**config.mk**
```make
export PLATFORM = ihp-sg13g2
export DESIGN_NAME = id_stage
export DESIGN_NICKNAME = d
export VERILOG_FILES = /design/src/rtl/mips_pkg.sv /design/src/rtl/reg_file.sv /design/src/rtl/id_stage.sv
export SDC_FILE = /design/constraint.sdc
export NUM_CORES = 2
export LEC_CHECK = 0
export BUFFER_PORTS_ARGS = -buffer_cell sg13g2_buf_2
export CAP_MARGIN = 20
export CORE_UTILIZATION = 50
export DETAILED_ROUTE_END_ITERATION = 10
export PLACE_DENSITY_LB_ADDON = 0.1
export SLEW_MARGIN = 30
export SYNTH_ARGS = -nofsm -noshare
export SYNTH_HDL_FRONTEND = slang
export SYNTH_SLANG_ARGS = --single-unit
export TNS_END_PERCENT = 30
```
**constraint.sdc**
```tcl
create_clock -name clk -period 30.2 [get_ports clk]
set_input_delay 6.04 -clock clk [delete_from_list [all_inputs] [get_ports clk]]
set_output_delay 6.04 -clock clk [all_outputs]
set_load 0.02 [all_outputs]
```
**src/rtl/mips_pkg.sv**
```systemverilog
// rtl/mips_pkg.sv - MIPS opcode and funct encodings shared by decode and ALU
package mips_pkg;

    localparam logic [5:0] OP_RTYPE = 6'b000000;
    localparam logic [5:0] OP_ADDI  = 6'b001000;
    localparam logic [5:0] OP_ANDI  = 6'b001100;
    localparam logic [5:0] OP_LW    = 6'b100011;
    localparam logic [5:0] OP_SW    = 6'b101011;
    localparam logic [5:0] OP_BEQ   = 6'b000100;
    localparam logic [5:0] OP_BNE   = 6'b000101;
    localparam logic [5:0] OP_J     = 6'b000010;

    localparam logic [5:0] F_ADD = 6'b100000;
    localparam logic [5:0] F_SUB = 6'b100010;
    localparam logic [5:0] F_AND = 6'b100100;
    localparam logic [5:0] F_OR  = 6'b100101;
    localparam logic [5:0] F_XOR = 6'b100110;
    localparam logic [5:0] F_SLT = 6'b101010;
    localparam logic [5:0] F_SLL = 6'b000000;
    localparam logic [5:0] F_SRL = 6'b000010;

endpackage

```
**src/rtl/reg_file.sv**
```systemverilog
// rtl/reg_file.sv - 2-read 1-write register file, r0 reads zero, write-first bypass
module reg_file #(
    parameter int NREGS = 32,
    parameter int XLEN  = 32,
    parameter int AW    = $clog2(NREGS)
) (
    input  logic            clk,
    input  logic            rst,
    input  logic [AW-1:0]   ra1_i,
    input  logic [AW-1:0]   ra2_i,
    output logic [XLEN-1:0] rd1_o,
    output logic [XLEN-1:0] rd2_o,
    input  logic            we_i,
    input  logic [AW-1:0]   wa_i,
    input  logic [XLEN-1:0] wd_i
);

    logic [XLEN-1:0] regs_q [NREGS];

    // Storage: cleared on reset, writes to r0 dropped so it stays zero
    always_ff @(posedge clk or posedge rst) begin
        if (rst) begin
            for (int i = 0; i < NREGS; i++) begin
                regs_q[i] <= '0;
            end
        end else if (we_i && (wa_i != '0)) begin
            regs_q[wa_i] <= wd_i;
        end
    end

    // Read ports: a same-cycle writeback to the read index wins over storage
    always_comb begin
        rd1_o = regs_q[ra1_i];
        rd2_o = regs_q[ra2_i];
        if (ra1_i == '0) begin
            rd1_o = '0;
        end else if (we_i && (wa_i == ra1_i)) begin
            rd1_o = wd_i;
        end
        if (ra2_i == '0) begin
            rd2_o = '0;
        end else if (we_i && (wa_i == ra2_i)) begin
            rd2_o = wd_i;
        end
    end

endmodule

```
**src/rtl/id_stage.sv**
```systemverilog
// rtl/id_stage.sv - MIPS decode stage: regfile read, control decode, load-use stall, ID/EX register
module id_stage
    import mips_pkg::*;
#(
    parameter int NREGS = 32,
    parameter int XLEN  = 32
) (
    input  logic            clk,
    input  logic            rst,
    input  logic            in_valid,
    input  logic [31:0]     in_instr,
    input  logic [XLEN-1:0] in_pc,
    input  logic            flush,
    input  logic            wb_en,
    input  logic [4:0]      wb_addr,
    input  logic [XLEN-1:0] wb_data,
    output logic            stall,
    output logic            out_valid,
    output logic [5:0]      out_opcode,
    output logic [5:0]      out_funct,
    output logic [4:0]      out_shamt,
    output logic [XLEN-1:0] out_src,
    output logic [XLEN-1:0] out_targ,
    output logic [XLEN-1:0] out_imm,
    output logic [XLEN-1:0] out_pc,
    output logic [4:0]      out_dest,
    output logic            out_reg_write,
    output logic            out_mem_read,
    output logic            out_mem_write,
    output logic            out_illegal
);

    logic [5:0]      opcode;
    logic [5:0]      funct;
    logic [4:0]      rs;
    logic [4:0]      rt;
    logic [4:0]      rd;
    logic [XLEN-1:0] rs_val;
    logic [XLEN-1:0] rt_val;

    assign opcode = in_instr[31:26];
    assign rs     = in_instr[25:21];
    assign rt     = in_instr[20:16];
    assign rd     = in_instr[15:11];
    assign funct  = in_instr[5:0];

    reg_file #(
        .NREGS (NREGS),
        .XLEN  (XLEN)
    ) u_reg_file (
        .clk   (clk),
        .rst   (rst),
        .ra1_i (rs),
        .ra2_i (rt),
        .rd1_o (rs_val),
        .rd2_o (rt_val),
        .we_i  (wb_en),
        .wa_i  (wb_addr),
        .wd_i  (wb_data)
    );

    logic [4:0]      dec_dest;
    logic            dec_rw;
    logic            dec_mr;
    logic            dec_mw;
    logic            dec_ill;
    logic            dec_rt_used;
    logic [XLEN-1:0] dec_imm;

    // Control decode; illegal encodings leave every control bit clear
    always_comb begin
        dec_dest    = '0;
        dec_rw      = 1'b0;
        dec_mr      = 1'b0;
        dec_mw      = 1'b0;
        dec_ill     = 1'b0;
        dec_rt_used = 1'b0;
        dec_imm     = {{(XLEN-16){in_instr[15]}}, in_instr[15:0]};
        unique case (opcode)
            OP_RTYPE: begin
                dec_rt_used = 1'b1;
                unique case (funct)
                    F_ADD, F_SUB, F_AND, F_OR, F_XOR, F_SLT, F_SLL, F_SRL: begin
                        dec_dest = rd;
                        dec_rw   = 1'b1;
                    end
                    default: dec_ill = 1'b1;
                endcase
            end
            OP_ADDI: begin
                dec_dest = rt;
                dec_rw   = 1'b1;
            end
            OP_ANDI: begin
                dec_dest = rt;
                dec_rw   = 1'b1;
                dec_imm  = {{(XLEN-16){1'b0}}, in_instr[15:0]};
            end
            OP_LW: begin
                dec_dest = rt;
                dec_rw   = 1'b1;
                dec_mr   = 1'b1;
            end
            OP_SW: begin
                dec_mw      = 1'b1;
                dec_rt_used = 1'b1;
            end
            OP_BEQ, OP_BNE: dec_rt_used = 1'b1;
            OP_J:    dec_imm = {{(XLEN-26){1'b0}}, in_instr[25:0]};
            default: dec_ill = 1'b1;
        endcase
    end

    // Load-use: the load in ID/EX produces a register this instruction reads
    assign stall = !rst && in_valid && !flush &&
                   out_valid && out_mem_read && (out_dest != '0) &&
                   ((out_dest == rs) || (dec_rt_used && (out_dest == rt)));

    // ID/EX register: flush drops the entry, stall inserts a bubble, else capture decode
    always_ff @(posedge clk or posedge rst) begin
        if (rst) begin
            out_valid     <= 1'b0;
            out_opcode    <= '0;
            out_funct     <= '0;
            out_shamt     <= '0;
            out_src       <= '0;
            out_targ      <= '0;
            out_imm       <= '0;
            out_pc        <= '0;
            out_dest      <= '0;
            out_reg_write <= 1'b0;
            out_mem_read  <= 1'b0;
            out_mem_write <= 1'b0;
            out_illegal   <= 1'b0;
        end else if (flush) begin
            out_valid <= 1'b0;
        end else if (stall) begin
            out_valid     <= 1'b0;
            out_dest      <= '0;
            out_reg_write <= 1'b0;
            out_mem_read  <= 1'b0;
            out_mem_write <= 1'b0;
            out_illegal   <= 1'b0;
        end else begin
            out_valid     <= in_valid;
            out_opcode    <= opcode;
            out_funct     <= funct;
            out_shamt     <= in_instr[10:6];
            out_src       <= rs_val;
            out_targ      <= rt_val;
            out_imm       <= dec_imm;
            out_pc        <= in_pc;
            out_dest      <= in_valid ? dec_dest : 5'd0;
            out_reg_write <= in_valid && dec_rw;
            out_mem_read  <= in_valid && dec_mr;
            out_mem_write <= in_valid && dec_mw;
            out_illegal   <= in_valid && dec_ill;
        end
    end

endmodule

```
==> metrics.md <==
| Metric | Value |
|---|---|
| Avg Inst Size Synth | `24.77 µm²` |
| Min-delay worst type | `reg2reg` |
| CTS resizes | `0` |
| Clock share of power | `32.5%` |
| Most common cell after layout, fill and taps aside | `mux2_1` |
| Largest net degree at the start of global routing | `17` |
| Slew Viols, Final | `0` |
| CTS tree | `done` |
| Post-DP HPWL | `223.9 mm` |
| Post-synthesis register bit count | `1131` |
| Cell area after synthesis | `0.1115 mm²` |
| Chip Width | `507.2 µm` |
| Vias in the first global route | `43.32k` |
| First drt pass iteration count | `5` |
| Slew @ Worst Pin | `1.228 ns` |
| RSZ-0062 raised after global routing | `no` |
| Slew HR | `51.02%` |
| Die height | `507.2 µm` |
| HP Start | `out_src[16]$_DFFE_PP0P_` |
| Switching power | `0.8748 mW` |
| # rows | `124` |
| Net Sw Frac | `19.06%` |
| P_int | `3.707 mW` |
| Synth warn | `1` |
| Initial antenna violation count | `1` |
| I/O pin cnt | `262` |
| Detail Route Antenna Nets | `0` |
| DRT Wirelength | `303.1 mm` |
| Hold-fix buffers, CTS | `0` |
| Postcts setup bufs | `0` |
| Unique cell type count in the Yosys netlist | `37` |
| Core ar. | `0.2212 mm²` |
| Gpl congestion | `0.4808` |
| Routed WL per cell | `58.66 µm` |
| F_max | `77.18 MHz` |
| Clock root buffer master | `buf_16` |
| Setup TNS | `0 ns` |
| Pre-CTS setup slack | `17.26 ns` |
| Fin. Hold Viols | `0` |
| Area growth syn-to-layout | `9.366%` |
| Combinational power share | `12.3%` |
| Reg2Reg Depth | `11` |
| Reg power frac | `55.1%` |
| Routed vias | `42.06k` |
| Clk sinks | `1131` |
| Critical Path RT | `24.16 ns` |
| Syn nets | `4606` |
| Most frequent cells in the layout | `mux2_1, dfrbpq_1, buf_1` |
| Nets | `5260` |
| Crit start category | `input pin` |
| Worst R2R Start | `out_dest[1]$_DFFE_PP0N_` |
| Max-fanout violation count | `1` |
| Vias per inst | `8.140` |
| Max Cap Violations | `0` |
| Hold EP | `out_src[16]$_DFFE_PP0P_` |
| Initial core utilization | `50.41%` |
| Share of cells above drive strength 1 | `9.251%` |
| First-pass GRT wire length | `416.0 mm` |
| Final min period | `12.96 ns` |
| Fin crit share | `42.90%` |
| CP Max Fanout | `7` |
| Run status | `complete, but fails checks` |
| Pwr per Cell Area | `37.64 mW/mm²` |
| Worst-path clk slew | `0.03 ns` |
| Die ar. | `0.2573 mm²` |
| Number of buffers inserted by port buffering | `261` |
| GR Overflow Total | `0` |
| CTS buffer count | `191` |
| Fin Clk Skew | `0.01412 ns` |
| WS Path Type | `in2out` |
| TAP cells | `0` |
| Worst skew pair latency | `0.43 ns` |
| Leakage | `7156 nW` |
| Mapped Cells | `4500` |
| Hold depth | `2` |
| CP endpoint kind | `output port` |
| Flop2flop setup slack | `27.28 ns` |
| Longest Clk Path Bufs | `4` |
| Initial detailed-routing violation count | `3405` |
| VDD IR max | `0.5949 mV` |
| Failing checks | `fanout limit` |
| DRC violations left | `0` |
| Register area share after synthesis | `49.70%` |
| Max H-tree Level | `5` |
| Total GRT Usage | `14.79%` |
| # diodes | `0` |
| Post-route setup slack | `17.24 ns` |
| CP Data Arrival Time | `6.92 ns` |
| RR Endpoint | `out_targ[7]$_DFFE_PP0P_` |
| Final setup fails | `0` |
## power groups by stage
| stage | registers [mW] | logic, mW | clock network (mW) |
|---|---|---|---|
| 3_3_place_gp | 2.54 | 0.556 | 0 |
| 4_1_cts | 2.52 | 0.563 | 1.48 |
| 2_1_floorplan | 2.66 | 0.426 | 0 |
| 5_1_grt | 2.55 | 0.604 | 1.54 |
| 6_report | 2.53 | 0.566 | 1.49 |
| 3_5_place_dp | 2.54 | 0.560 | 0 |
## synthesized netlist by cell type
library cell / instances / area share [%]
xnor2_1: 7 / 0.091
nor3_2: 1 / 0.015
a21oi_1: 41 / 0.33
a221oi_1: 76 / 0.99
buf_16: 19 / 0.77
nand2b_1: 131 / 1.1
nor2_2: 1 / 0.0098
nand2_2: 3 / 0.029
nor4_1: 16 / 0.16
o21ai_1: 197 / 1.6
buf_1: 193 / 1.3
nand3_1: 88 / 0.72
inv_2: 1 / 0.0065
nand2_1: 121 / 0.79
xor2_1: 13 / 0.17
nor2b_2: 2 / 0.023
a21o_1: 5 / 0.057
mux4_1: 410 / 14
nand3b_1: 12 / 0.14
nor2b_1: 63 / 0.51
nor4_2: 3 / 0.059
or3_1: 18 / 0.21
inv_1: 34 / 0.17
or4_1: 1 / 0.013
mux2_1: 1254 / 20
and3_1: 6 / 0.068
nand4_1: 16 / 0.16
and4_1: 12 / 0.16
nor3_1: 24 / 0.20
buf_4: 109 / 1.4
a22oi_1: 113 / 1.1
or2_1: 12 / 0.098
nor2_1: 102 / 0.66
buf_8: 53 / 1.1
and2_1: 24 / 0.20
dfrbpq_1: 1131 / 50
buf_2: 188 / 1.5
## cell type report
type	instances	area (µm²)
Fill cell	10920	99230
Sequential cell	1131	55410
Multi-Input combinational cell	2772	49090
Clock buffer	206	9344
Timing Repair Buffer	1023	7898
Inverter	35	192.3
## metal layers
metal | GRT usage [%] | wire (µm)
Metal5 | 0.1119 | 924
Metal3 | 25.92 | 147600
Metal4 | 0.9425 | 14200
Metal2 | 32.71 | 140400
## critical path, cell delays in order
cell	delay (ns)
buf_2	0.14
xnor2_1	0.12
nand3_1	0.10
nor3_1	0.18
a21o_1	0.13
and2_1	0.10
buf_2	0.10
## worst max path at each step
stage / startpoint / end / slack [ns] / depth (start not counted)
2_1_floorplan: rst / out_dest[0]$_DFFE_PP0N_ / 5.02 / 1
3_3_place_gp: in_instr[25] / stall / 17.20 / 7
3_5_place_dp: in_instr[25] / stall / 17.26 / 7
4_1_cts: in_instr[25] / stall / 17.25 / 7
5_1_grt: in_instr[20] / stall / 17.16 / 7
6_report: in_instr[25] / stall / 17.24 / 7
## cells by family (layout without fill, tap and decap cells)
group,after synthesis,count (layout),share of synthesized area [%]
multiplexers,1664,1664,34.42
AND/OR/NAND/NOR,656,656,5.262
buffers and inverters,597,1264,6.273
flip-flops,1131,1131,49.70
AO/OA/AOI/OAI,432,432,4.083
XOR/XNOR,20,20,0.2604
## stage by stage
stage	instances	utilization [%]	hold slack (ns)	area (µm²)	power, mW
2_1_floorplan	4500	-	0.2717	111500	3.087
3_3_place_gp	4961	50.91	0.2776	112600	3.093
3_5_place_dp	4961	50.91	0.2809	112600	3.098
4_1_cts	5167	55.13	0.2893	121900	4.568
5_1_grt	5167	55.13	0.3031	121900	4.691
6_report	5167	55.13	0.2846	121900	4.589
## sequential cells by signal (all words and copies together) (netlist names)
| name | count |
|---|---|
| out_funct | 5 |
| out_imm | 18 |
| out_mem_read | 1 |
| out_illegal | 1 |
| out_reg_write | 1 |
| u_reg_file.regs_q | 992 |
| out_valid | 1 |
| out_src | 32 |
| out_opcode | 6 |
| out_pc | 32 |
| out_mem_write | 1 |
| out_dest | 5 |
| out_shamt | 4 |
| out_targ | 32 |
No activity file was read; power rests on OpenSTA's default activity.
